`src/rtl/shf_arbiter.sv`:
```
// Round-robin arbiter sharing one combinational 16-bit shifter
// between the SHF execute path and the LSHF address path.
module shf_arbiter #(
   parameter int WIDTH = 16,
   parameter int AMT_W = 4
) (
   input  logic             clk,
   input  logic             rst,
   input  logic             req0_valid,
   output logic             req0_ready,
   input  logic             req0_a,
   input  logic             req0_d,
   input  logic [AMT_W-1:0] req0_amt,
   input  logic [WIDTH-1:0] req0_in,
   input  logic             req1_valid,
   output logic             req1_ready,
   input  logic             req1_a,
   input  logic             req1_d,
   input  logic [AMT_W-1:0] req1_amt,
   input  logic [WIDTH-1:0] req1_in,
   output logic             sh_a,
   output logic             sh_d,
   output logic [AMT_W-1:0] sh_amt,
   output logic [WIDTH-1:0] sh_in,
   input  logic [WIDTH-1:0] sh_out,
   output logic             rsp_valid,
   input  logic             rsp_ready,
   output logic             rsp_id,
   output logic [WIDTH-1:0] rsp_data
);

   typedef enum logic [1:0] {
      IDLE,
      EXEC,
      RESP
   } state_t;

   typedef struct packed {
      logic             a;
      logic             d;
      logic [AMT_W-1:0] amt;
      logic [WIDTH-1:0] in;
   } op_t;

   state_t           state_q, state_d;
   op_t              op_q, op_d;
   logic             owner_q, owner_d;
   logic             last_q, last_d;
   logic [WIDTH-1:0] data_q, data_d;
   logic             g0, g1;

   // On a tie, the requester not served last wins.
   assign g0 = req0_valid & (~req1_valid | last_q);
   assign g1 = req1_valid & (~req0_valid | ~last_q);

   assign req0_ready = (state_q == IDLE) & g0 & ~rst;
   assign req1_ready = (state_q == IDLE) & g1 & ~rst;

   assign sh_a      = op_q.a;
   assign sh_d      = op_q.d;
   assign sh_amt    = op_q.amt;
   assign sh_in     = op_q.in;
   assign rsp_valid = (state_q == RESP) & ~rst;
   assign rsp_id    = owner_q;
   assign rsp_data  = data_q;

   always_comb begin
      state_d = state_q;
      op_d    = op_q;
      owner_d = owner_q;
      last_d  = last_q;
      data_d  = data_q;
      unique case (state_q)
         IDLE: begin
            if (req0_ready) begin
               op_d    = '{req0_a, req0_d, req0_amt, req0_in};
               owner_d = 1'b0;
               last_d  = 1'b0;
               state_d = EXEC;
            end else if (req1_ready) begin
               op_d    = '{req1_a, req1_d, req1_amt, req1_in};
               owner_d = 1'b1;
               last_d  = 1'b1;
               state_d = EXEC;
            end
         end
         EXEC: begin
            data_d  = sh_out;
            state_d = RESP;
         end
         RESP: begin
            if (rsp_ready) state_d = IDLE;
         end
         default: state_d = IDLE;
      endcase
   end

   always_ff @(posedge clk) begin
      if (rst) begin
         state_q <= IDLE;
         op_q    <= '0;
         owner_q <= 1'b0;
         last_q  <= 1'b1;
         data_q  <= '0;
      end else begin
         state_q <= state_d;
         op_q    <= op_d;
         owner_q <= owner_d;
         last_q  <= last_d;
         data_q  <= data_d;
      end
   end

endmodule

```
`config.mk`:
```
export PLATFORM = ihp-sg13g2
export DESIGN_NAME = shf_arbiter
export DESIGN_NICKNAME = d
export VERILOG_FILES = /design/src/rtl/shf_arbiter.sv
export SDC_FILE = /design/constraint.sdc
export NUM_CORES = 1
export LEC_CHECK = 0
export BUFFER_PORTS_ARGS = -buffer_cell sg13g2_buf_2
export CORE_UTILIZATION = 42
export CTS_CLUSTER_DIAMETER = 60
export DETAILED_ROUTE_END_ITERATION = 7
export PLACE_DENSITY_LB_ADDON = 0.3
export SLEW_MARGIN = 20
export SYNTH_ARGS = -nofsm -noshare
export SYNTH_HDL_FRONTEND = slang
export SYNTH_SLANG_ARGS = --single-unit
```
`constraint.sdc`:
```
create_clock -name clk -period 1.25 [get_ports clk]
set_input_delay 0.125 -clock clk [delete_from_list [all_inputs] [get_ports clk]]
set_output_delay 0.125 -clock clk [all_outputs]
set_load 0.01 [all_outputs]
```
==> out/results.tsv, run 1 <==
metric	value	unit
status	finished clean	
most used cell, CP	buf_4	
Die Wd	127.7	um
Seq/Total Area, Yosys	57.07	%
clock tree sinks	42	
vias per cell	4.789	
antenna diode count	0	
CTS max path bufs	2	
routed via count	1863	
Final Slew Violations	0	
CP Launch Point	state_q[0]	
CP Data Required Time	1.12	ns
Static Leak	0.2288	uW
DRT Pass-1 Iters	4	
Clock Latency Late Sink	0.22	ns
min cycle time layout	1.150	ns
Routability Congestion	0.5313	
relative slew slack	93.14	%
CTS tree	done	
dpl cells	371	
num ports	107	
GRT overflow	0	
routed wl Metal3	3.685	mm
initial antenna violation count	0	
synth unique cells	18	
worst min-delay path class	in -> reg	
I/O Buffers	106	
drt first-iter violations	110	
Die H	127.7	um
DRT antenna net count	0	
Worst-Margin Slew	0.1719	ns
CP Launch Type	flip-flop	
CP Max Fanout	8	
Final Cycle Share	92.00	%
Util after Layout	60.81	%
Layout Skew	0.003521	ns
crit path cell chain	nor3_2 > nand3_1 > buf_4 > inv_8 > buf_4 > buf_8	
largest net degree at the start of global routing	9	
final WL	8.254	mm
# Taps	0	
max-fanout violation count	0	
Area growth syn-to-layout	41.02	%
critical path's largest stage delay	0.20	ns
first-pass GRT wire length	12.75	mm
Yosys reg bits	42	
Maximum Capacitance Violations	0	
Arr. time, crit path	1.03	ns
CP max stage cell	dfrbpq_2	
hpwl dp	6.870	mm
reg2reg start	state_q[0]	
endpoints failing setup	0	
commonest non-fill, non-tap cells in the layout	107 x buf_2, 55 x nand2_1, 42 x tiehi	
Final Non-Filler Cells	389	
vias in the first global route	2066	
Post-Syn Area	3605	um2
Core Footprint	8361	um2
# DRC	0	
PwrDens	584.2	nW/um2
Crit Path Class	reg -> out	
nets	450	
wire per inst	21.22	um
CTS root buffer	buf_4	
CP Capture Type	output pin	
final-report hold violation count	0	
worst ir drop on vdd	5.561	mV
beginning of the worst hold path	rst	
row cnt	24	
H-tree depth	3	
layout cell share with drive strength beyond 1	31.36	%
CTS buffer count	9	
Post-Route Setup TNS	0	ns
CTS Hold Bufs	0	
unrepaired setup endpoints after global routing	false	
Metal4 wire len	144	um
Syn Area/Cell	16.61	um2
number of fill cells	471	
Clock transition at path regs	0.04	ns
die area	16290	um2
Metal2 WL	4.424	mm
fmax	869.5	MHz
Starting Density	43.12	%
Post-Syn Instances	217	
commonest non-fill, non-tap cell in the layout	buf_2	
Tot GR Track Use	7.181	%
YS warnings	1	
worst max-delay path, delay by kind of cell, from the launching register on:
| family | cells | cell delay [ns] |
|---|---|---|
| buffers and inverters | 4 | 0.34 |
| AND/OR/NAND/NOR | 2 | 0.26 |
| flip-flops | 1 | 0.20 |
final cells by class:
| type | count | area (um2) | share of cell area (%) |
|---|---|---|---|
| tie | 42 | 304.8 | 5.996 |
| sequential | 42 | 2059 | 40.51 |
| clock buffer | 9 | 130.6 | 2.570 |
| inverter | 25 | 148.8 | 2.926 |
| clock inverter | 6 | 32.66 | 0.6424 |
| timing repair buffer | 134 | 1198 | 23.55 |
| multi-input combinational | 131 | 1210 | 23.80 |
worst paths after layout:
check	to	cells after the start	slack, ns
worst min register to register	rsp_data[2]	2	0.30
worst min-delay path	rsp_data[1]	2	0.07
worst max register to register	sh_a	7	0.13
worst max-delay path	req0_ready	6	0.1
cell families after synthesis:
group,after synthesis,share of synthesized area [%]
other,1,0.2013
buffers and inverters,43,9.160
AND/OR/NAND/NOR,69,14.65
AO/OA/AOI/OAI,62,18.92
flip-flops,42,57.07
repair_timing:
action / 4_1_cts / 5_1_grt
hold endpoints to repair: 0 / 0
gates resized for setup: 1 / 4
pin swaps: 1 / 2
setup buffers: 1 / 2
setup endpoints to repair: 1 / 7
where the power goes:
| group | total (uW) | switching (uW) | internal [uW] |
|---|---|---|---|
| clock | 580 | 301 | 279 |
| combinational | 406 | 215 | 191 |
| sequential | 1980 | 33.8 | 1950 |
| total | 2970 | 550 | 2420 |
metal layers:
metal | global-route usage, % | part of all wire, % | vias up
Metal4 | 0 | 1.7 | 0
Metal1 | - | - | 1061
Metal2 | 17.96 | 54 | 779
Metal3 | 11.51 | 45 | 23
Metal5 | 0 | 0 | -
sequential cells by signal, summed over array words and instances (netlist names):
| signal | count |
|---|---|
| sh_amt | 4 |
| state_q | 2 |
| sh_a | 1 |
| rsp_id | 1 |
| rsp_data | 16 |
| sh_d | 1 |
| sh_in | 16 |
| last_q | 1 |
through the flow:
step                      hold WS, ns  instance area [um2]  worst slack [ns]  total power [uW]
final                         0.06705                 5084           0.09997              2970
after detailed placement       0.2881                 4870           0.01652              2406
after global routing          0.04581                 5084          0.002906              3101
after global placement         0.2853                 4870           0.08933              2395
after floorplan                0.2308                 3903            0.3323              2210
after CTS                     0.04944                 5042          0.007655              2990
cell usage after synthesis, drive strengths merged:
master	number	share of area, %
nand2	55	11
dfrbpq	42	57
a21oi	39	9.8
inv	25	4.1
a221oi	22	8.9
buf	18	5.0
nand2b	4	1.0
nor2	3	0.60
nor2b	3	0.75
nand3	2	0.50
nor3	2	0.70
o21ai	1	0.25
tiehi	1	0.20
(Power assumes the default switching activity.)
==> run 2: changes to the inputs <==
--- a/config.mk
+++ b/config.mk
@@ -8,6 +8,7 @@
 export BUFFER_PORTS_ARGS = -buffer_cell sg13g2_buf_2
 export CORE_UTILIZATION = 42
 export CTS_CLUSTER_DIAMETER = 60
+export CTS_CLUSTER_SIZE = 6
 export DETAILED_ROUTE_END_ITERATION = 7
 export PLACE_DENSITY_LB_ADDON = 0.3
 export SLEW_MARGIN = 20
==> constraint.sdc (replaced) <==
create_clock -name clk -period 1.25 [get_ports clk]
set_input_delay 0.1875 -clock clk [delete_from_list [all_inputs] [get_ports clk]]
set_output_delay 0.1875 -clock clk [all_outputs]
set_load 0.01 [all_outputs]
==> run 2 against run 1 <==
Net effect:
- count of clock-buffer cells in the layout stayed put
- register-to-register slack hardly changed
- total power is 0.51% higher
- combinational power is 1% higher
- routed wire length is 2.0% higher
- maximum frequency is 0.85% lower
- sequential cell count stayed put
- worst hold slack better by 0.043 ns
- die area stayed put
- clock power is 2% higher
- critical path type unchanged
- largest cell class unchanged
==> out/results.tsv, run 2 (synthesis results as in run 1) <==
metric	value	unit	change
CTS tree	done		unchanged
reg2reg start	state_q[1]		was state_q[0]
commonest non-fill, non-tap cells in the layout	107 x buf_2, 55 x nand2_1, 42 x tiehi		unchanged
vias in the first global route	2040		was 2066
Die H	127.7	um	unchanged
worst min-delay path class	in -> reg		unchanged
DRT Pass-1 Iters	4		unchanged
Metal4 wire len	167	um	was 144 um
status	finished clean		unchanged
dpl cells	373		was 371
Routability Congestion	0.5283		was 0.5313
row cnt	24		unchanged
PwrDens	585.3	nW/um2	was 584.2 nW/um2
routed via count	1927		was 1863
relative slew slack	93.39	%	was 93.14%
endpoints failing setup	0		unchanged
# DRC	0		unchanged
final-report hold violation count	0		unchanged
Final Slew Violations	0		unchanged
nets	451		was 450
Area growth syn-to-layout	41.47	%	was 41.02%
largest net degree at the start of global routing	9		unchanged
die area	16290	um2	unchanged
num ports	107		unchanged
R2R cell count	6		was 7
r2r setup slk	0.14	ns	was 0.13 ns
first-pass GRT wire length	12.61	mm	was 12.75 mm
Arr. time, crit path	0.97	ns	was 1.03 ns
Layout Skew	0.004845	ns	was 0.003521 ns
clock tree sinks	42		unchanged
crit path cell chain	nor3_2 > nand3_1 > buf_2 > inv_8 > buf_8 > buf_8		was nor3_2 > nand3_1 > buf_4 > inv_8 > buf_4 > buf_8
DRT antenna net count	0		unchanged
final WL	8.417	mm	was 8.254 mm
Starting Density	43.12	%	unchanged
Post-Route Setup TNS	0	ns	unchanged
CP Launch Point	state_q[1]		was state_q[0]
Final Cycle Share	92.79	%	was 92.00%
H-tree depth	3		unchanged
worst ir drop on vdd	3.569	mV	was 5.561 mV
initial antenna violation count	0		unchanged
drt first-iter violations	117		was 110
Worst-Margin Slew	0.1659	ns	was 0.1719 ns
# Taps	0		unchanged
routed wl Metal3	3.786	mm	was 3.685 mm
Static Leak	0.2249	uW	was 0.2288 uW
GRT overflow	0		unchanged
unrepaired setup endpoints after global routing	false		unchanged
Tot GR Track Use	7.149	%	was 7.181%
Die Wd	127.7	um	unchanged
CTS Hold Bufs	0		unchanged
CP max stage cell	dfrbpq_2		unchanged
Final Non-Filler Cells	390		was 389
Clock Latency Late Sink	0.23	ns	was 0.22 ns
CTS root buffer	buf_4		unchanged
critical path's largest stage delay	0.20	ns	about the same
layout cell share with drive strength beyond 1	31.28	%	was 31.36%
CTS buffer count	9		unchanged
antenna diode count	0		unchanged
CTS max path bufs	2		unchanged
vias per cell	4.941		was 4.789
fmax	862.1	MHz	was 869.5 MHz
Setup crit end	req0_ready		unchanged
reg2reg end	sh_in[14]		was sh_a
I/O Buffers	106		unchanged
Maximum Capacitance Violations	0		unchanged
Util after Layout	61.00	%	was 60.81%
most used cell, CP	buf_8		was buf_4
Clock transition at path regs	0.05	ns	was 0.04 ns
commonest non-fill, non-tap cell in the layout	buf_2		unchanged
Crit Path Class	reg -> out		unchanged
max-fanout violation count	0		unchanged
hpwl dp	6.961	mm	was 6.870 mm
min cycle time layout	1.160	ns	was 1.150 ns
wire per inst	21.58	um	was 21.22 um
CP Max Fanout	8		unchanged
Core Footprint	8361	um2	unchanged
CP Capture Type	output pin		unchanged
CP Data Required Time	1.06	ns	was 1.12 ns
Metal2 WL	4.463	mm	was 4.424 mm
CP Launch Type	flip-flop		unchanged
run 2: cell count changes in the layout (fill, tap and decap cells not counted), sizes merged:
cell	delta
buf	+1
run 2: cell type report:
cell class	count	area, um2
flip-flops and latches	42	2059
repair buffers	135	1214
multi-input cells	131	1210
clock inverters	6	32.66
fillers	483	3260
clock buffers	9	130.6
inverters	25	148.8
tie cells	42	304.8
run 2: power breakdown:
part | total [uW] | switching [uW] | internal [uW]
clock network | 592 | 312 | 279
registers | 1980 | 33.7 | 1950
logic | 411 | 216 | 195
total | 2990 | 562 | 2420
run 2: metal layers:
metal   share of wire [%]  GRT usage [%]  up-vias
Metal1                  -              -     1066
Metal2                 53          17.96      828
Metal3                 45          11.40       33
Metal4                2.0              0        0
Metal5                  0              0        -
run 2: stage by stage:
step                cell area, um2  total power (uW)  hold WS (ns)  setup WS, ns
global placement              4892              2399        0.2848       0.08095
global route                  5100              3118        0.1056      0.002640
CTS                           5075              3006        0.1040       0.01302
detailed placement            4892              2410        0.2891       0.03106
finish                        5100              2985        0.1098       0.09010
floorplan                     3903              2210        0.2933        0.2848
run 2: worst max-delay path, delay by kind of cell, from the launching register on:
kind,cells,cell delay [ns]
buffers and inverters,4,0.32
and+or+nand+nor,2,0.23
DFF,1,0.20
run 2: timing repair:
item	4_1_cts	5_1_grt
cloned	0	0
endpoints found under the hold margin	0	0
setup endpoints to repair	1	1
gates resized for setup	1	3
setup buffers	2	0
pin swaps	2	2
run 2: worst min-delay path by stage:
stage | startpoint | end | slack [ns] | cells past startpoint
final | rst | rsp_data[1] | 0.11 | 2
after global placement | rsp_data[11] | rsp_data[11] | 0.28 | 2
after floorplan | sh_out[0] | rsp_data[0] | 0.29 | 2
after detailed placement | rsp_data[1] | rsp_data[1] | 0.29 | 2
after global routing | rst | state_q[1] | 0.11 | 2
after CTS | rst | rsp_data[1] | 0.10 | 2
==> run 3: changes to the inputs <==
==> constraint.sdc (replaced) <==
create_clock -name clk -period 1.32 [get_ports clk]
set_input_delay 0.198 -clock clk [delete_from_list [all_inputs] [get_ports clk]]
set_output_delay 0.198 -clock clk [all_outputs]
set_load 0.01 [all_outputs]
==> run 3 against run 2 <==
Net effect:
- sequential share of layout area is 0.079 points higher
- combinational power is 6.6% lower
- final cell count is 0.26% higher
- non-clock buffer count is 1 higher
- clock skew is 0.00094 ns lower
- count of clock-buffer cells in the layout stayed put
- die area stayed put
- cell area is 0.11% lower
- worst hold slack better by 0.031 ns
- sequential cell count stayed put
- core utilization is 0.065 points lower
- critical path type unchanged
- critical endpoint unchanged
- largest cell class unchanged
- highest routed layer unchanged
==> out/results.tsv, run 3 (synthesis results as in run 1) <==
metric	value	unit	change
status	finished clean		unchanged
r2r setup slk	0.16	ns	was 0.14 ns
reg2reg end	sh_amt[3]		was sh_in[14]
nets	452		was 451
Die Wd	127.7	um	unchanged
unrepaired setup endpoints after global routing	false		unchanged
CTS max path bufs	2		unchanged
Arr. time, crit path	1.05	ns	was 0.97 ns
layout cell share with drive strength beyond 1	31.46	%	was 31.28%
Final Non-Filler Cells	391		was 390
Static Leak	0.2293	uW	was 0.2249 uW
largest net degree at the start of global routing	9		unchanged
dpl cells	372		was 373
vias in the first global route	2014		was 2040
Tot GR Track Use	6.932	%	was 7.149%
I/O Buffers	106		unchanged
beginning of the worst hold path	rst		unchanged
R2R cell count	8		was 6
DRT Pass-1 Iters	4		unchanged
DRT antenna net count	0		unchanged
clock tree sinks	42		unchanged
# DRC	0		unchanged
die area	16290	um2	unchanged
routed via count	1899		was 1927
Die H	127.7	um	unchanged
GRT busiest layer	Metal2		unchanged
CTS buffer count	9		unchanged
Final Slew Violations	0		unchanged
CP Data Required Time	1.12	ns	was 1.06 ns
fmax	802.6	MHz	
GR Layer Usage Metal2	17.52	%	was 17.96%
final-report hold violation count	0		unchanged
initial antenna violation count	0		unchanged
wire per inst	20.90	um	was 21.58 um
Starting Density	43.12	%	unchanged
drt first-iter violations	85		was 117
relative slew slack	93.11	%	was 93.39%
Core Footprint	8361	um2	unchanged
critical path's largest stage delay	0.20	ns	about the same
hpwl dp	6.728	mm	was 6.961 mm
Hold EP	rsp_data[0]		was rsp_data[1]
min cycle time layout	1.246	ns	
number of fill cells	467		was 483
Clock Latency Late Sink	0.22	ns	was 0.23 ns
CTS root buffer	buf_4		unchanged
vias per cell	4.857		was 4.941
antenna diode count	0		unchanged
Worst-Margin Slew	0.1727	ns	was 0.1659 ns
CP Max Fanout	8		unchanged
crit path cell chain	nor3_2 > nand3_1 > buf_2 > inv_8 > buf_4 > buf_8		was nor3_2 > nand3_1 > buf_2 > inv_8 > buf_8 > buf_8
CTS tree	done		unchanged
Maximum Capacitance Violations	0		unchanged
commonest non-fill, non-tap cell in the layout	buf_2		unchanged
H-tree depth	3		unchanged
hold path depth	2		unchanged
Layout Skew	0.003910	ns	was 0.004845 ns
final WL	8.173	mm	was 8.417 mm
Metal4 track utilization from global routing	0	%	unchanged
Crit Path Class	reg -> out		unchanged
CP Capture Type	output pin		unchanged
# Taps	0		unchanged
num ports	107		unchanged
worst ir drop on vdd	5.025	mV	was 3.569 mV
endpoints failing setup	0		unchanged
CP Launch Type	flip-flop		unchanged
Post-Route Setup TNS	0	ns	unchanged
max-fanout violation count	0		unchanged
GRT overflow	0		unchanged
reg2reg start	state_q[1]		unchanged
Routability Congestion	0.5307		was 0.5283
GRT Metal3 Usage	10.97	%	was 11.40%
commonest non-fill, non-tap cells in the layout	108 x buf_2, 55 x nand2_1, 42 x tiehi		was 107 x buf_2, 55 x nand2_1, 42 x tiehi
first-pass GRT wire length	12.35	mm	was 12.61 mm
row cnt	24		unchanged
worst min-delay path class	in -> reg		unchanged
PwrDens	552.7	nW/um2	was 585.3 nW/um2
Area growth syn-to-layout	41.32	%	was 41.47%
Final Cycle Share	94.39	%	
Clock transition at path regs	0.04	ns	was 0.05 ns
CP max stage cell	dfrbpq_2		unchanged
## run 3: timing repair
action                     CTS  global route
setup buffers                1             3
pin swaps                    2             2
hold buffers                 0             0
gates resized for setup      1             4
setup endpoints to repair    1             1
## run 3: report_power, final
part / total, uW / internal, uW / switching [uW]
registers: 1880 / 1850 / 32.2
logic: 384 / 181 / 202
clock network: 553 / 264 / 289
total: 2820 / 2290 / 524
## run 3: worst max-delay path: cells and delay by family, from the launching register on
| family | cells | cell delay (ns) |
|---|---|---|
| and+or+nand+nor | 2 | 0.26 |
| DFF | 1 | 0.20 |
| buffers and inverters | 4 | 0.36 |
## run 3: worst max-delay path by stage
stage               start    endpoint  slack (ns)  cells after the start
2_1_floorplan         rst   sh_amt[0]        0.34                      8
3_3_place_gp          rst   sh_amt[0]        0.08                      8
3_5_place_dp          rst    sh_in[0]        0.03                      8
4_1_cts        state_q[0]  req0_ready       0.006                      6
5_1_grt        state_q[1]  req0_ready       0.002                      6
6_report       state_q[1]  req0_ready        0.07                      6
## run 3: layer usage
metal	vias up	wire length (um)
Metal4	0	90
Metal3	21	3668
Metal1	1062	-
Metal5	-	0
Metal2	816	4414
## run 3: cell type report
class	count	area, um2	share of cell area [%]
clock inverter	6	32.66	0.6410
multi-input combinational	131	1210	23.75
clock buffer	9	130.6	2.564
sequential	42	2061	40.46
inverter	25	148.8	2.920
tie	42	304.8	5.983
timing repair buffer	136	1207	23.68
## run 3: stage by stage
step	utilization [%]	setup WS [ns]	power, uW	cell area, um2	hold slack [ns]
global placement	58.33	0.07643	2268	4877	0.2850
global route	60.94	0.002219	2939	5095	0.1231
CTS	60.39	0.005978	2834	5049	0.1338
finish	60.94	0.07405	2816	5095	0.1412
floorplan	-	0.3443	2093	3903	0.3015
detailed placement	58.33	0.02973	2278	4877	0.2871
